## config.mk

```make
export PLATFORM = asap7
export DESIGN_NAME = dual_issue_fetch_queue_flat
export DESIGN_NICKNAME = d
export VERILOG_FILES = /design/src/rtl/dual_issue_fetch_queue_pkg.sv /design/src/rtl/dual_issue_fetch_queue_if.sv /design/src/rtl/dual_issue_fetch_queue_ram.sv /design/src/rtl/dual_issue_fetch_queue.sv /design/src/flat_wrapper.sv
export SDC_FILE = /design/constraint.sdc
export NUM_CORES = 1
export LEC_CHECK = 0
export ABC_AREA = 1
export ABC_CLOCK_PERIOD_IN_PS = 1055
export BUFFER_PORTS_ARGS = -buffer_cell BUFx2_ASAP7_75t_R
export CORE_ASPECT_RATIO = 1.75
export CORE_MARGIN = 0.75
export CORE_UTILIZATION = 45
export CORNER = TC
export DETAILED_ROUTE_END_ITERATION = 8
export GPL_TIMING_DRIVEN = 0
export HOLD_SLACK_MARGIN = 3.0
export PLACE_DENSITY = 0.74
export SLEW_MARGIN = 20
export SYNTH_ARGS = -nofsm -noshare
export SYNTH_HDL_FRONTEND = slang
export SYNTH_SLANG_ARGS = --single-unit
```

## constraint.sdc

```tcl
# times in ps, capacitances in fF
create_clock -name clk -period 1055 [get_ports clk]
set_input_delay 263.75 -clock clk [delete_from_list [all_inputs] [get_ports clk]]
set_output_delay 263.75 -clock clk [all_outputs]
set_load 0.5 [all_outputs]
```

## src/rtl/dual_issue_fetch_queue_pkg.sv

```systemverilog
// Shared types and constants for the dual-issue fetch queue.
// The entry type is reused by the decode stage.
package dual_issue_fetch_queue_pkg;

   localparam int INSTR_W = 32;
   localparam int PC_W    = 32;

   localparam logic [1:0] ISSUE_NONE = 2'd0;
   localparam logic [1:0] ISSUE_ONE  = 2'd1;
   localparam logic [1:0] ISSUE_TWO  = 2'd2;

   typedef struct packed {
      logic [PC_W-1:0]    pc;
      logic [INSTR_W-1:0] instr;
   } fq_entry_t;

endpackage

```

## src/rtl/dual_issue_fetch_queue_if.sv

```systemverilog
// Fetch-side write and decode-side read bundle of the fetch queue.
// master = fetch/decode driving side, slave = the queue.
interface dual_issue_fetch_queue_if #(
   parameter int DEPTH = 8,
   parameter int IW    = 32,
   parameter int PW    = 32
);
   localparam int CW = $clog2(DEPTH) + 1;

   logic          flush;
   logic          wr_valid;
   logic          wr_ready;
   logic [IW-1:0] wr_instr;
   logic [PW-1:0] wr_pc;
   logic          out0_valid;
   logic [IW-1:0] out0_instr;
   logic [PW-1:0] out0_pc;
   logic          out1_valid;
   logic [IW-1:0] out1_instr;
   logic [PW-1:0] out1_pc;
   logic [1:0]    issue_cnt;
   logic [CW-1:0] count;

   modport master (
      output flush, wr_valid, wr_instr, wr_pc, issue_cnt,
      input  wr_ready, out0_valid, out0_instr, out0_pc,
      input  out1_valid, out1_instr, out1_pc, count
   );

   modport slave (
      input  flush, wr_valid, wr_instr, wr_pc, issue_cnt,
      output wr_ready, out0_valid, out0_instr, out0_pc,
      output out1_valid, out1_instr, out1_pc, count
   );

endinterface

```

## src/rtl/dual_issue_fetch_queue_ram.sv

```systemverilog
// Entry storage: one synchronous write port, two async read ports.
// Contents are not reset; validity is tracked by the occupancy count.
module fetch_queue_ram #(
   parameter int DEPTH = 8,
   parameter int W     = 64
) (
   input  logic                     clk,
   input  logic                     i_we,
   input  logic [$clog2(DEPTH)-1:0] i_waddr,
   input  logic [W-1:0]             i_wdata,
   input  logic [$clog2(DEPTH)-1:0] i_raddr0,
   input  logic [$clog2(DEPTH)-1:0] i_raddr1,
   output logic [W-1:0]             o_rdata0,
   output logic [W-1:0]             o_rdata1
);

   logic [W-1:0] r_mem [DEPTH];

   // store the incoming entry at the write address
   always_ff @(posedge clk) begin
      if (i_we) begin
         r_mem[i_waddr] <= i_wdata;
      end
   end

   assign o_rdata0 = r_mem[i_raddr0];
   assign o_rdata1 = r_mem[i_raddr1];

endmodule

```

## src/rtl/dual_issue_fetch_queue.sv

```systemverilog
// Fetch buffer: one write per cycle, up to two in-order retires.
// Flush and reset both empty the queue and drop same-cycle traffic.
import dual_issue_fetch_queue_pkg::*;

module dual_issue_fetch_queue #(
   parameter int DEPTH = 8,
   parameter int IW    = INSTR_W,
   parameter int PW    = PC_W
) (
   input  logic                     clk,
   input  logic                     reset,
   dual_issue_fetch_queue_if.slave  bus
);

   localparam int AW = $clog2(DEPTH);
   localparam int CW = AW + 1;
   localparam int EW = PW + IW;

   logic [AW-1:0] r_head;
   logic [AW-1:0] r_tail;
   logic [CW-1:0] r_count;

   logic [1:0]    w_req;
   logic [CW-1:0] w_pop;
   logic          w_full;
   logic          w_write;
   logic [AW-1:0] w_rd1;
   logic [EW-1:0] w_wdata;
   logic [EW-1:0] w_rdata0;
   logic [EW-1:0] w_rdata1;

   // clamp the issue request to 2, then to what is actually held
   always_comb begin
      w_req = ISSUE_TWO;
      case (bus.issue_cnt)
         ISSUE_NONE: w_req = ISSUE_NONE;
         ISSUE_ONE:  w_req = ISSUE_ONE;
         default:    w_req = ISSUE_TWO;
      endcase
      w_pop = (CW'(w_req) < r_count) ? CW'(w_req) : r_count;
   end

   assign w_full  = (r_count == CW'(DEPTH));
   assign w_write = bus.wr_valid && !w_full && !bus.flush && !reset;
   assign w_rd1   = r_head + AW'(1);
   assign w_wdata = {bus.wr_pc, bus.wr_instr};

   // pointer and occupancy update; reset and flush empty the queue
   always_ff @(posedge clk) begin
      if (reset || bus.flush) begin
         r_head  <= '0;
         r_tail  <= '0;
         r_count <= '0;
      end else begin
         r_head  <= r_head + w_pop[AW-1:0];
         r_tail  <= r_tail + AW'(w_write);
         r_count <= r_count + CW'(w_write) - w_pop;
      end
   end

   fetch_queue_ram #(
      .DEPTH (DEPTH),
      .W     (EW)
   ) u_ram (
      .clk      (clk),
      .i_we     (w_write),
      .i_waddr  (r_tail),
      .i_wdata  (w_wdata),
      .i_raddr0 (r_head),
      .i_raddr1 (w_rd1),
      .o_rdata0 (w_rdata0),
      .o_rdata1 (w_rdata1)
   );

   assign bus.wr_ready   = !w_full;
   assign bus.count      = r_count;
   assign bus.out0_valid = (r_count != '0);
   assign bus.out1_valid = (r_count >= CW'(2));
   assign bus.out0_pc    = w_rdata0[EW-1:IW];
   assign bus.out0_instr = w_rdata0[IW-1:0];
   assign bus.out1_pc    = w_rdata1[EW-1:IW];
   assign bus.out1_instr = w_rdata1[IW-1:0];

endmodule

```

## src/flat_wrapper.sv

```systemverilog
// flat-port wrapper written by rule: the top's interface ports become plain ports
module dual_issue_fetch_queue_flat 
#(
   parameter int DEPTH = 8,
   parameter int IW    = INSTR_W,
   parameter int PW    = PC_W
)
  (clk, reset, bus_flush, bus_wr_valid, bus_wr_instr, bus_wr_pc, bus_issue_cnt, bus_wr_ready, bus_out0_valid, bus_out0_instr, bus_out0_pc, bus_out1_valid, bus_out1_instr, bus_out1_pc, bus_count);
  dual_issue_fetch_queue_if #(.DEPTH(DEPTH), .IW(IW), .PW(PW)) bus_i ();
  input  logic clk;
  input  logic reset;
  input wire logic [$bits(bus_i.flush)-1:0] bus_flush;
  input wire logic [$bits(bus_i.wr_valid)-1:0] bus_wr_valid;
  input wire logic [$bits(bus_i.wr_instr)-1:0] bus_wr_instr;
  input wire logic [$bits(bus_i.wr_pc)-1:0] bus_wr_pc;
  input wire logic [$bits(bus_i.issue_cnt)-1:0] bus_issue_cnt;
  output wire logic [$bits(bus_i.wr_ready)-1:0] bus_wr_ready;
  output wire logic [$bits(bus_i.out0_valid)-1:0] bus_out0_valid;
  output wire logic [$bits(bus_i.out0_instr)-1:0] bus_out0_instr;
  output wire logic [$bits(bus_i.out0_pc)-1:0] bus_out0_pc;
  output wire logic [$bits(bus_i.out1_valid)-1:0] bus_out1_valid;
  output wire logic [$bits(bus_i.out1_instr)-1:0] bus_out1_instr;
  output wire logic [$bits(bus_i.out1_pc)-1:0] bus_out1_pc;
  output wire logic [$bits(bus_i.count)-1:0] bus_count;
  assign bus_i.flush = bus_flush;
  assign bus_i.wr_valid = bus_wr_valid;
  assign bus_i.wr_instr = bus_wr_instr;
  assign bus_i.wr_pc = bus_wr_pc;
  assign bus_i.issue_cnt = bus_issue_cnt;
  assign bus_wr_ready = bus_i.wr_ready;
  assign bus_out0_valid = bus_i.out0_valid;
  assign bus_out0_instr = bus_i.out0_instr;
  assign bus_out0_pc = bus_i.out0_pc;
  assign bus_out1_valid = bus_i.out1_valid;
  assign bus_out1_instr = bus_i.out1_instr;
  assign bus_out1_pc = bus_i.out1_pc;
  assign bus_count = bus_i.count;
  dual_issue_fetch_queue #(.DEPTH(DEPTH), .IW(IW), .PW(PW)) u_core (.clk(clk), .reset(reset), .bus(bus_i));
endmodule
```

# Word-level counts from Yosys, hierarchy flattened
# Memories as Yosys holds them, arrays and structs flattened. A register that Yosys moved wholly into a read port is not among the register bits.
# Index checks and enable logic that the tools add are counted.
# word_totals
reg_bits	10
ramBits	512
in_bits	70
output_inout_bits	135
mem_count	1
# mem_list
memory	words	width	rd	rd_ports_with_merged_regs	wr	line_no	source
u_core.u_ram.r_mem	8	64	2	1	1	dual_issue_fetch_queue_ram.sv:17	logic [W-1:0] r_mem [DEPTH];
# classes
add_sub_neg	5
order_cmp	2
eq_ne	2
mux	5
n_reduce_logical	9
# op_table
cell	n
$add A4 B1 Y4	1
$eq A4 B4 Y1 const B	1
$ge A4 B2 Y1 const B	1
$lt A2 B4 Y1	1
$mux W4	1
$pmux W2 S2	1
$reduce_bool A4 Y1	1
$sub A4 B4 Y4	1
$add A3 B1 Y3	1
$add A3 B1 Y3 const B	1
$add A3 B3 Y3	1
$logic_and A1 B1 Y1	3
$logic_not A1 Y1	3
$mux W3	1
$eq A2 B1 Y1 const B	1
$logic_not A2 Y1	1
$mux W1	2
$logic_or A1 B1 Y1	1

# Logic depth before layout (Yosys ltp)
# Gate-level depths: netlist of run 1.
# depth
word_depth	7
depth_mapped	12
depth_no_buf	11

# Cells and area by module
# Synthesis of run 1 repeated with hierarchy kept, for this count alone.
# unflattened
cells_unflattened	4320
area_unflattened_um2	504.001
# modules_own_cells
module	n_inst	cells_each	area_each_um2	seq_area_each_um2
fetch_queue_ram	1	4234	493.795	149.299
dual_issue_fetch_queue	1	86	10.206	2.916

# Worst setup path before layout of run 1
# Ideal clock, no wire load.
# synth_timing
path_kind	reg-to-output
startpoint	register u_core.r_head[1]
endpoint	output port bus_out1_pc[27]
arrival_ps	279.5
required_ps	791.2
slack_ps	511.7
stages_incl_launch_ff	8
path_buffers	2
cell_sequence	DFFHQNx1 -> NOR2x1 -> XOR2x2 -> INVx2 -> BUFx2 -> BUFx3 -> AOI221x1 -> AOI22x1
# synth_between
elab_chain_len	2
# synth_lines
element	line_no	source
start, declared	dual_issue_fetch_queue.sv:19	logic [AW-1:0] r_head;
start signal, assigned	dual_issue_fetch_queue.sv:55	r_head <= r_head + w_pop[AW-1:0];
$add A3 B1 Y3	dual_issue_fetch_queue.sv:45	assign w_rd1 = r_head + AW'(1);
$mem_v2 Z8 W64	n/a	
end, declared	flat_wrapper.sv:23	output wire logic [$bits(bus_i.out1_pc)-1:0] bus_out1_pc;
# Every way passes these cells.

# Final worst setup path of run 1
# layout_timing
startpoint	register u_core.r_head[1]
endpoint	output port bus_out1_pc[29]
# Same word-level chain as after synthesis.

==> summary.json, run 1 <==
{
  "outcome": "finished clean",
  "global_route_usage_over_all_layers": 0.1615,
  "cts_made_buffers": 26,
  "finalCritPeriodShare": 0.7711,
  "worst-path-max-fanout": 10,
  "post_synth_num_cell_types": 34,
  "drt.antenna.violating_nets": 0,
  "nNetsFinal": 3970,
  "via_count_normalized_by_instance_count": 8.544,
  "synth_top_cells_by_area": "DFFHQNx1_ASAP7_75t_R (35%), OAI21x1_ASAP7_75t_R (17%), NAND2x1_ASAP7_75t_R (9.4%), OA21x2_ASAP7_75t_R (9.0%), AO21x1_ASAP7_75t_R (7.3%)",
  "hpwl_mm": 11.01,
  "drt-total-wl_mm": 15.03,
  "m3RoutedLength_mm": 7.824,
  "slew_viol_final": 0,
  "synth_seq_area_share": 0.3458,
  "power_leakage_nw": 509.5,
  "detail_route.drc_violations": 0,
  "io_pins": 205,
  "root_buffer": "BUFx8_ASAP7_75t_R",
  "grt_first_pass_wirelength_mm": 20.44,
  "finalHoldViolCount": 0,
  "crit_path_start_kind": "flip-flop",
  "cp_slowest_cell": "DFFHQNx1_ASAP7_75t_R",
  "insertedDiodeCount": 0,
  "cts.hold.buffers_added": 0,
  "cp_data_arrival_time_ps": 550,
  "area_delta_synth_final_pct": 8.095,
  "grt_start_max_net_pins": 27,
  "synth.net_count": 3739,
  "setup-violations-final": 0,
  "postSynthRegisterBits": 522,
  "gp_congestion": 0.6506,
  "critical_path.top_delay_family": "buffers and inverters",
  "setup_repair_after_global_routing_missed_its_margin": "false",
  "firstDrtPassIters": 7,
  "crit_path_cell_trace": "NOR2x1 > XOR2x2 > INVx2 > BUFx2 > BUFx3 > AOI221x1 > AOI22x1 > BUFx2",
  "clock_sinks": 522,
  "path_common_cell": "BUFx2_ASAP7_75t_R",
  "vdd_ir_drop_max_mv": 1.320,
  "netlist_instances": 3667,
  "slew-limit-headroom": 0.5635,
  "floorplan.initialDensity": 0.4515,
  "timing.final.crit_period_ps": 813.5,
  "die_x_um": 25.14,
  "fmax_ghz": 1.229,
  "worstSetupPathType": "flip-flop to primary output",
  "power_density_nw_per_um2": 2673,
  "yosysTopAreaCell": "DFFHQNx1_ASAP7_75t_R",
  "wl_m4_mm": 1.831,
  "clk_path_buf_depth": 3,
  "totalNegativeSetupSlack_ps": 0,
  "grt.overflow.total": 0,
  "worstPathRequired_ps": 791,
  "synth.cell_area_um2": 440.2,
  "htree_levels": 1,
  "cts_resized": 0,
  "max_stage_delay_ps": 91,
  "mostFrequentLayoutCells": "OAI21x1_ASAP7_75t_R (629), DFFHQNx1_ASAP7_75t_R (522), INVx1_ASAP7_75t_R (515)",
  "route.layer.m2.wl_mm": 4.310,
  "grt_pass1_vias": 31250,
  "io_buffer_count": 203,
  "measured_slew_at_the_worst_slew_check_pin_ps": 139.7,
  "number_of_buffers_inserted_by_post_cts_setup_repair": 0,
  "r2r_slack_ps": 687,
  "routed-via-count": 36091,
  "synth_area_per_cell_um2": 0.1200,
  "core-area_um2": 974.8,
  "highest_signal_layer": "M7",
  "die_height_um": 42.87,
  "crit_buf_inv": 4,
  "core.rowCount": 153,
  "max_capacitance_violation_count": 0,
  "layout-drive-gt1-share": 0.3070,
  "final.setup_skew_ps": 11.84,
  "area_share_of_the_leading_cell_type_in_the_synthesized_netlist": 0.3458,
  "routed_wire_length_per_instance_um": 3.557,
  "finalNonFillerCells": 4224,
  "commonest_non_fill_non_tap_cell_in_the_layout": "OAI21x1_ASAP7_75t_R",
  "placedCellCount": 4176,
  "tritoncts_clock_tree": "done",
  "drt_iter0_markers": 698,
  "hold_class": "flip-flop to flip-flop",
  "worstSetupEndpointType": "primary output",
  "yosys_warnings": 1,
  "die_area_um2": 1078,
  "insertion_delay_to_the_later_sink_of_the_worst_skew_pair_ps": 104,
  "clkTransAtPathRegs_ps": 20
}
final cells by class:
class	count	area [um^2]
Fill cell	5173	499.0
Multi-Input combinational cell	2317	238.8
Sequential cell	522	152.2
Buffer	308	26.35
Inverter	520	22.83
Timing Repair Buffer	203	14.80
Clock buffer	42	11.33
Tap cell	306	8.923
Clock inverter	6	0.5832
power breakdown:
part	internal [mW]	switching [mW]
Combinational	0.105	0.0845
Sequential	0.619	0.0180
Clock	0.229	0.216
Total	0.953	0.318
final timing paths:
kind,startpoint,endpoint,cells past startpoint
hold / removal,u_core.u_ram.r_mem[7][17],u_core.u_ram.r_mem[7][17],3
setup reg to reg,u_core.bus.count[2],u_core.u_ram.r_mem[4][38],8
setup / recovery,u_core.r_head[1],bus_out1_pc[29],8
hold reg to reg,u_core.u_ram.r_mem[7][17],u_core.u_ram.r_mem[7][17],3
per-layer routing:
layer | track usage | vias up
M7 | 0.003366 | -
M3 | 0.3655 | 3119
M2 | 0.3051 | 19666
M6 | 0.00005752 | 12
M1 | - | 12615
M5 | 0.06946 | 24
M4 | 0.03897 | 655
worst register-to-register path, stage by stage (launching register included):
cell and delay [ps]:
DFFHQNx1_ASAP7_75t_R 74, AND3x4_ASAP7_75t_R 44, AOI21x1_ASAP7_75t_R 35, AND2x4_ASAP7_75t_R 38
NAND2x1_ASAP7_75t_R 15, BUFx2_ASAP7_75t_R 41, BUFx3_ASAP7_75t_R 50, NAND2x1_ASAP7_75t_R 29
OA21x2_ASAP7_75t_R 24
Yosys cell counts:
master	instances
NOR3x1_ASAP7_75t_R	1
BUFx12f_ASAP7_75t_R	12
NOR2x2_ASAP7_75t_R	1
XOR2x2_ASAP7_75t_R	1
AOI221x1_ASAP7_75t_R	24
FAx1_ASAP7_75t_R	2
AND3x1_ASAP7_75t_R	2
DFFHQNx1_ASAP7_75t_R	522
OA211x2_ASAP7_75t_R	155
BUFx4_ASAP7_75t_R	5
OAI21x1_ASAP7_75t_R	629
BUFx2_ASAP7_75t_R	224
OR3x1_ASAP7_75t_R	42
AOI211x1_ASAP7_75t_R	1
OA21x2_ASAP7_75t_R	388
NAND2x2_ASAP7_75t_R	5
INVx2_ASAP7_75t_R	4
BUFx3_ASAP7_75t_R	53
BUFx4f_ASAP7_75t_R	10
AOI22x1_ASAP7_75t_R	12
INVx1_ASAP7_75t_R	515
AND2x2_ASAP7_75t_R	85
AND3x4_ASAP7_75t_R	1
NAND3x1_ASAP7_75t_R	5
NAND2x1_ASAP7_75t_R	471
BUFx6f_ASAP7_75t_R	3
OR2x2_ASAP7_75t_R	2
NOR2x1_ASAP7_75t_R	58
AOI21x1_ASAP7_75t_R	5
BUFx5_ASAP7_75t_R	1
AO22x1_ASAP7_75t_R	59
INVx3_ASAP7_75t_R	1
AO21x1_ASAP7_75t_R	367
AND2x4_ASAP7_75t_R	1
cell families after synthesis:
group	Yosys count	share of synthesized area
AOI/OAI and AO/OA	1640	0.4051
xor gates and xnor gates	1	0.0003643
adders and majority gates	2	0.0009274
buffers and inverters	828	0.1117
DFF	522	0.3458
and+or+nand+nor	674	0.1361
registers in the layout, indices dropped and copies added, names as in the netlist:
name	count
u_core.r_head	3
u_core.u_ram.r_mem	512
u_core.r_tail	3
u_core.bus.count	4
stage by stage:
stage               hold WS (ps)  cell area, um^2  total power, mW  utilization  setup WS [ps]
finish                     59.88            475.8            1.272       0.4881          241.5
global route               61.41            475.8            1.292       0.4881          233.5
CTS                        60.33            475.8            1.270       0.4881          253.9
detailed placement         60.44            463.9           0.8491       0.4759          368.3
global placement           59.57            463.9           0.8482       0.4759          367.2
floorplan                  59.05            440.2           0.7934            -          511.7
(Power assumes the default switching activity.)
==> run 2, diff against run 1 <==
--- a/config.mk
+++ b/config.mk
@@ -5,8 +5,8 @@
 export SDC_FILE = /design/constraint.sdc
 export NUM_CORES = 1
 export LEC_CHECK = 0
-export ABC_AREA = 1
-export ABC_CLOCK_PERIOD_IN_PS = 1055
+export ABC_AREA = 0
+export ABC_CLOCK_PERIOD_IN_PS = 660
 export BUFFER_PORTS_ARGS = -buffer_cell BUFx2_ASAP7_75t_R
 export CORE_ASPECT_RATIO = 1.75
 export CORE_MARGIN = 0.75
@@ -15,7 +15,7 @@
 export DETAILED_ROUTE_END_ITERATION = 8
 export GPL_TIMING_DRIVEN = 0
 export HOLD_SLACK_MARGIN = 3.0
-export PLACE_DENSITY = 0.74
+export PLACE_DENSITY = 0.77
 export SLEW_MARGIN = 20
 export SYNTH_ARGS = -nofsm -noshare
 export SYNTH_HDL_FRONTEND = slang
==> constraint.sdc (replaced) <==
# times in ps, capacitances in fF
create_clock -name clk -period 660 [get_ports clk]
set_input_delay 165 -clock clk [delete_from_list [all_inputs] [get_ports clk]]
set_output_delay 165 -clock clk [all_outputs]
set_load 0.5 [all_outputs]
==> summary.json, run 2 <==
{
  "finalCritPeriodShare": 0.9524,
  "netlist_instances": {"value": 3261, "change": "-11%"},
  "gp_congestion": {"value": 0.6241, "change": "-4.1%"},
  "firstDrtPassIters": {"value": 5, "change": "-2"},
  "tritoncts_clock_tree": "done",
  "synth_top_flop_cell": "DFFHQNx1_ASAP7_75t_R",
  "worstHoldEndpoint": "u_core.u_ram.r_mem[5][16]",
  "die_height": {"value": 41.30, "unit": "um", "change": "-3.7%"},
  "yosysTopAreaCell": "DFFHQNx1_ASAP7_75t_R",
  "clkTransAtPathRegs": {"value": 19, "unit": "ps", "change": "about the same"},
  "cts_made_buffers": {"value": 25, "change": "-3.8%"},
  "crit_path_start_kind": "flip-flop",
  "detail_route.drc_violations": {"value": 0, "change": "unchanged"},
  "p_total": {"value": 2.163, "unit": "mW", "change": "+70%"},
  "synth_seq_area_share": {"value": 0.3736, "change": "+0.02783"},
  "grt_pass1_vias": {"value": 28333, "change": "-9.3%"},
  "synth_async_sr_flop_share": {"value": 0, "change": "unchanged"},
  "layout_setup_ws": {"value": 31.44, "unit": "ps", "change": "-210.0 ps"},
  "totalNegativeSetupSlack": {"value": 0, "unit": "ps", "change": "unchanged"},
  "r2r.worst_path.cells": {"value": 9, "change": "+1"},
  "synth.net_count": {"value": 3333, "change": "-11%"},
  "fmax_ghz": 1.591,
  "worstPathRequired": {"value": 495, "unit": "ps", "change": "-296 ps"},
  "finalNonFillerCells": {"value": 3801, "change": "-10%"},
  "setup-violations-final": {"value": 0, "change": "unchanged"},
  "hp-start": "u_core.u_ram.r_mem[5][16]",
  "synth.cell_area": {"value": 407.4, "unit": "um^2", "change": "-7.4%"},
  "cts.hold.buffers_added": {"value": 0, "change": "unchanged"},
  "measured_slew_at_the_worst_slew_check_pin": {"value": 112.9, "unit": "ps", "change": "-26.79 ps"},
  "io_pins": {"value": 205, "change": "unchanged"},
  "r2r_slack": {"value": 300, "unit": "ps", "change": "-386 ps"},
  "drt.antenna.violating_nets": {"value": 0, "change": "unchanged"},
  "insertion_delay_to_the_later_sink_of_the_worst_skew_pair": {"value": 101, "unit": "ps", "change": "-4 ps"},
  "routed-via-count": {"value": 31815, "change": "-12%"},
  "post-synth-top-count-cell": "AO21x1_ASAP7_75t_R",
  "core.rowCount": {"value": 147, "change": "-3.9%"},
  "power_leakage": {"value": 451.7, "unit": "nW", "change": "-11%"},
  "placedCellCount": {"value": 3758, "change": "-10%"},
  "die_area": {"value": 1001, "unit": "um^2", "change": "-7.1%"},
  "hold_class": "flip-flop to flip-flop",
  "insertedDiodeCount": {"value": 0, "change": "unchanged"},
  "drt_iter0_markers": {"value": 609, "change": "-13%"},
  "largest_register_ff_count": {"value": 512, "change": "unchanged"},
  "root_buffer": "BUFx8_ASAP7_75t_R",
  "synth_top_cells_by_area": "DFFHQNx1_ASAP7_75t_R (37%), AO21x1_ASAP7_75t_R (12%), NOR2x1_ASAP7_75t_R (11%), OA211x2_ASAP7_75t_R (7.5%), NAND2x1_ASAP7_75t_R (5.6%)",
  "floorplan.initialDensity": {"value": 0.4515, "change": "about the same"},
  "drt-total-wl": {"value": 12.63, "unit": "mm", "change": "-16%"},
  "largest_register": "u_core.u_ram.r_mem",
  "hpwl": {"value": 9.260, "unit": "mm", "change": "-16%"},
  "max_capacitance_violation_count": {"value": 0, "change": "unchanged"},
  "synth_area_per_cell": {"value": 0.1249, "unit": "um^2", "change": "+4.1%"},
  "capturing_point_of_the_worst_reg2reg_path": "u_core.bus.count[3]",
  "cp_data_arrival_time": {"value": 464, "unit": "ps", "change": "-86 ps"},
  "post_synth_num_cell_types": {"value": 35, "change": "+2.9%"},
  "slew-limit-headroom": {"value": 0.6472, "change": "+0.08371"},
  "grt_start_max_net_pins": {"value": 28, "change": "+3.7%"},
  "grt_first_pass_wirelength": {"value": 17.53, "unit": "mm", "change": "-14%"},
  "worst-path-max-fanout": {"value": 10, "change": "unchanged"},
  "clk_path_buf_depth": {"value": 3, "change": "unchanged"},
  "setup_repair_after_global_routing_missed_its_margin": "false",
  "min_delay_path_depth": {"value": 2, "change": "-1"},
  "via_count_normalized_by_instance_count": {"value": 8.370, "change": "-2.0%"},
  "final.setup_skew": {"value": 10.37, "unit": "ps", "change": "-1.466 ps"},
  "outcome": "finished clean",
  "finalHoldViolCount": {"value": 0, "change": "unchanged"},
  "htree_levels": {"value": 1, "change": "unchanged"},
  "ys_top_cells_by_count": "AO21x1_ASAP7_75t_R (558), NOR2x1_ASAP7_75t_R (530), DFFHQNx1_ASAP7_75t_R (522), OA211x2_ASAP7_75t_R (262), NAND2x1_ASAP7_75t_R (260)",
  "yosys_warnings": {"value": 1, "change": "unchanged"},
  "area_share_of_the_leading_cell_type_in_the_synthesized_netlist": {"value": 0.3736, "change": "+0.02783"},
  "grt.overflow.total": {"value": 0, "change": "unchanged"},
  "timing.final.crit_period_ps": 628.6,
  "routed_wire_length_per_instance": {"value": 3.323, "unit": "um", "change": "-6.6%"},
  "power_density": {"value": 4903, "unit": "nW/um^2", "change": "+83%"},
  "layout-drive-gt1-share": {"value": 0.3308, "change": "+0.02372"},
  "global_route_usage_over_all_layers": {"value": 0.1471, "change": "-0.01445"},
  "core-area": {"value": 902.3, "unit": "um^2", "change": "-7.4%"},
  "hold_slack": {"value": 70.21, "unit": "ps", "change": "+10.32 ps"},
  "slew_viol_final": {"value": 0, "change": "unchanged"},
  "worstSetupPathType": "flip-flop to primary output",
  "commonest_non_fill_non_tap_cell_in_the_layout": "AO21x1_ASAP7_75t_R",
  "die_x": {"value": 24.24, "unit": "um", "change": "-3.6%"},
  "nNetsFinal": {"value": 3562, "change": "-10%"},
  "place_ws": {"value": 121.3, "unit": "ps", "change": "-246.9 ps"},
  "vdd_ir_drop_max": {"value": 2.379, "unit": "mV", "change": "+80%"},
  "final.fill_count": {"value": 4780, "change": "-7.6%"},
  "timing.rr.start": "u_core.bus.count[2]",
  "cts_resized": {"value": 0, "change": "unchanged"},
  "io_buffer_count": {"value": 203, "change": "unchanged"},
  "mostFrequentLayoutCells": "AO21x1_ASAP7_75t_R (558), NOR2x1_ASAP7_75t_R (530), DFFHQNx1_ASAP7_75t_R (522)",
  "worstSetupEndpointType": "primary output",
  "clock_sinks": {"value": 522, "change": "unchanged"},
  "area_delta_synth_final_pct": 8.289,
  "postSynthRegisterBits": {"value": 522, "change": "unchanged"}
}
==> run 2: changes by cell type in the layout (fill, tap and decap cells not counted), moves of 112 or more <==
| cell | previous run | this run |
|---|---|---|
| AO21x2_ASAP7_75t_R | 0 | 112 |
| OAI21x1_ASAP7_75t_R | 629 | 25 |
| AO21x1_ASAP7_75t_R | 367 | 558 |
| NOR2x1_ASAP7_75t_R | 58 | 530 |
| INVx1_ASAP7_75t_R | 515 | 197 |
| NAND2x1_ASAP7_75t_R | 471 | 260 |
| OA21x2_ASAP7_75t_R | 388 | 121 |
==> run 2: worst max path at each step <==
stage | startpoint | to | slack (ps) | cells after the start
after CTS | u_core.r_head[1] | bus_out0_instr[0] | 14 | 9
after global routing | u_core.r_head[1] | bus_out0_pc[31] | 16 | 9
after detailed placement | u_core.r_head[1] | bus_out0_instr[0] | 121 | 9
after floorplan | bus_issue_cnt[1] | u_core.bus.count[3] | 207 | 11
final | u_core.r_head[1] | bus_out1_instr[11] | 31 | 8
after global placement | u_core.r_head[1] | bus_out0_instr[0] | 124 | 9
==> run 2: logic make-up after synthesis <==
| family | share of synthesized area |
|---|---|
| XOR/XNOR | 0.003937 |
| AO/OA/AOI/OAI | 0.3133 |
| buffers and inverters | 0.08897 |
| adder cells (fa/ha/maj) | 0.001002 |
| AND/OR/NAND/NOR | 0.2191 |
| flip-flops | 0.3736 |
==> run 2: what timing repair did <==
item | in CTS | in global routing
setup endpoints to repair | 0 | 2
hold endpoints to repair | 0 | 0
setup buffers | 0 | 0
==> run 2: through the flow <==
step | utilization | area [um^2]
after CTS | 0.4890 | 441.2
after global placement | 0.4774 | 430.8
after global routing | 0.4889 | 441.2
after floorplan | - | 407.4
final | 0.4889 | 441.2
after detailed placement | 0.4774 | 430.8
==> run 2: final cells by class <==
cell class                      count  area (um^2)  area share
Clock inverter                      6       0.7290    0.001652
Timing Repair Buffer              203        14.80     0.03354
Inverter                          201        8.879     0.02013
Buffer                            279        27.29     0.06187
Tap cell                          294        8.573     0.01943
Multi-Input combinational cell   2258        218.9      0.4963
Clock buffer                       38        9.739     0.02208
Sequential cell                   522        152.2      0.3450
==> run 2: worst max-delay path, cell delays in order (launching register included) <==
cell and delay (ps):
DFFHQNx1_ASAP7_75t_R 62, BUFx3_ASAP7_75t_R 34, BUFx2_ASAP7_75t_R 39, NAND2x1_ASAP7_75t_R 56, BUFx2_ASAP7_75t_R 66, OAI22x1_ASAP7_75t_R 23, OR3x1_ASAP7_75t_R 34, OA21x2_ASAP7_75t_R 20
BUFx2_ASAP7_75t_R 19
==> run 2: routing by layer <==
layer,part of all wire,up-vias,track usage,wire [um]
M7,0.0012,-,0.001485,15
M4,0.12,394,0.02760,1476
M1,-,11526,-,-
M2,0.30,17323,0.2924,3793
M5,0.055,10,0.05240,689
M3,0.53,2558,0.3352,6650
M6,0.00048,4,0,6
==> run 2: where the power goes <==
part	total [mW]	leakage (nW)	internal, mW	switching, mW
registers	1.08	113	1.02	0.0556
clock network	0.642	15.6	0.312	0.330
logic	0.442	323	0.271	0.171
total	2.16	452	1.61	0.557
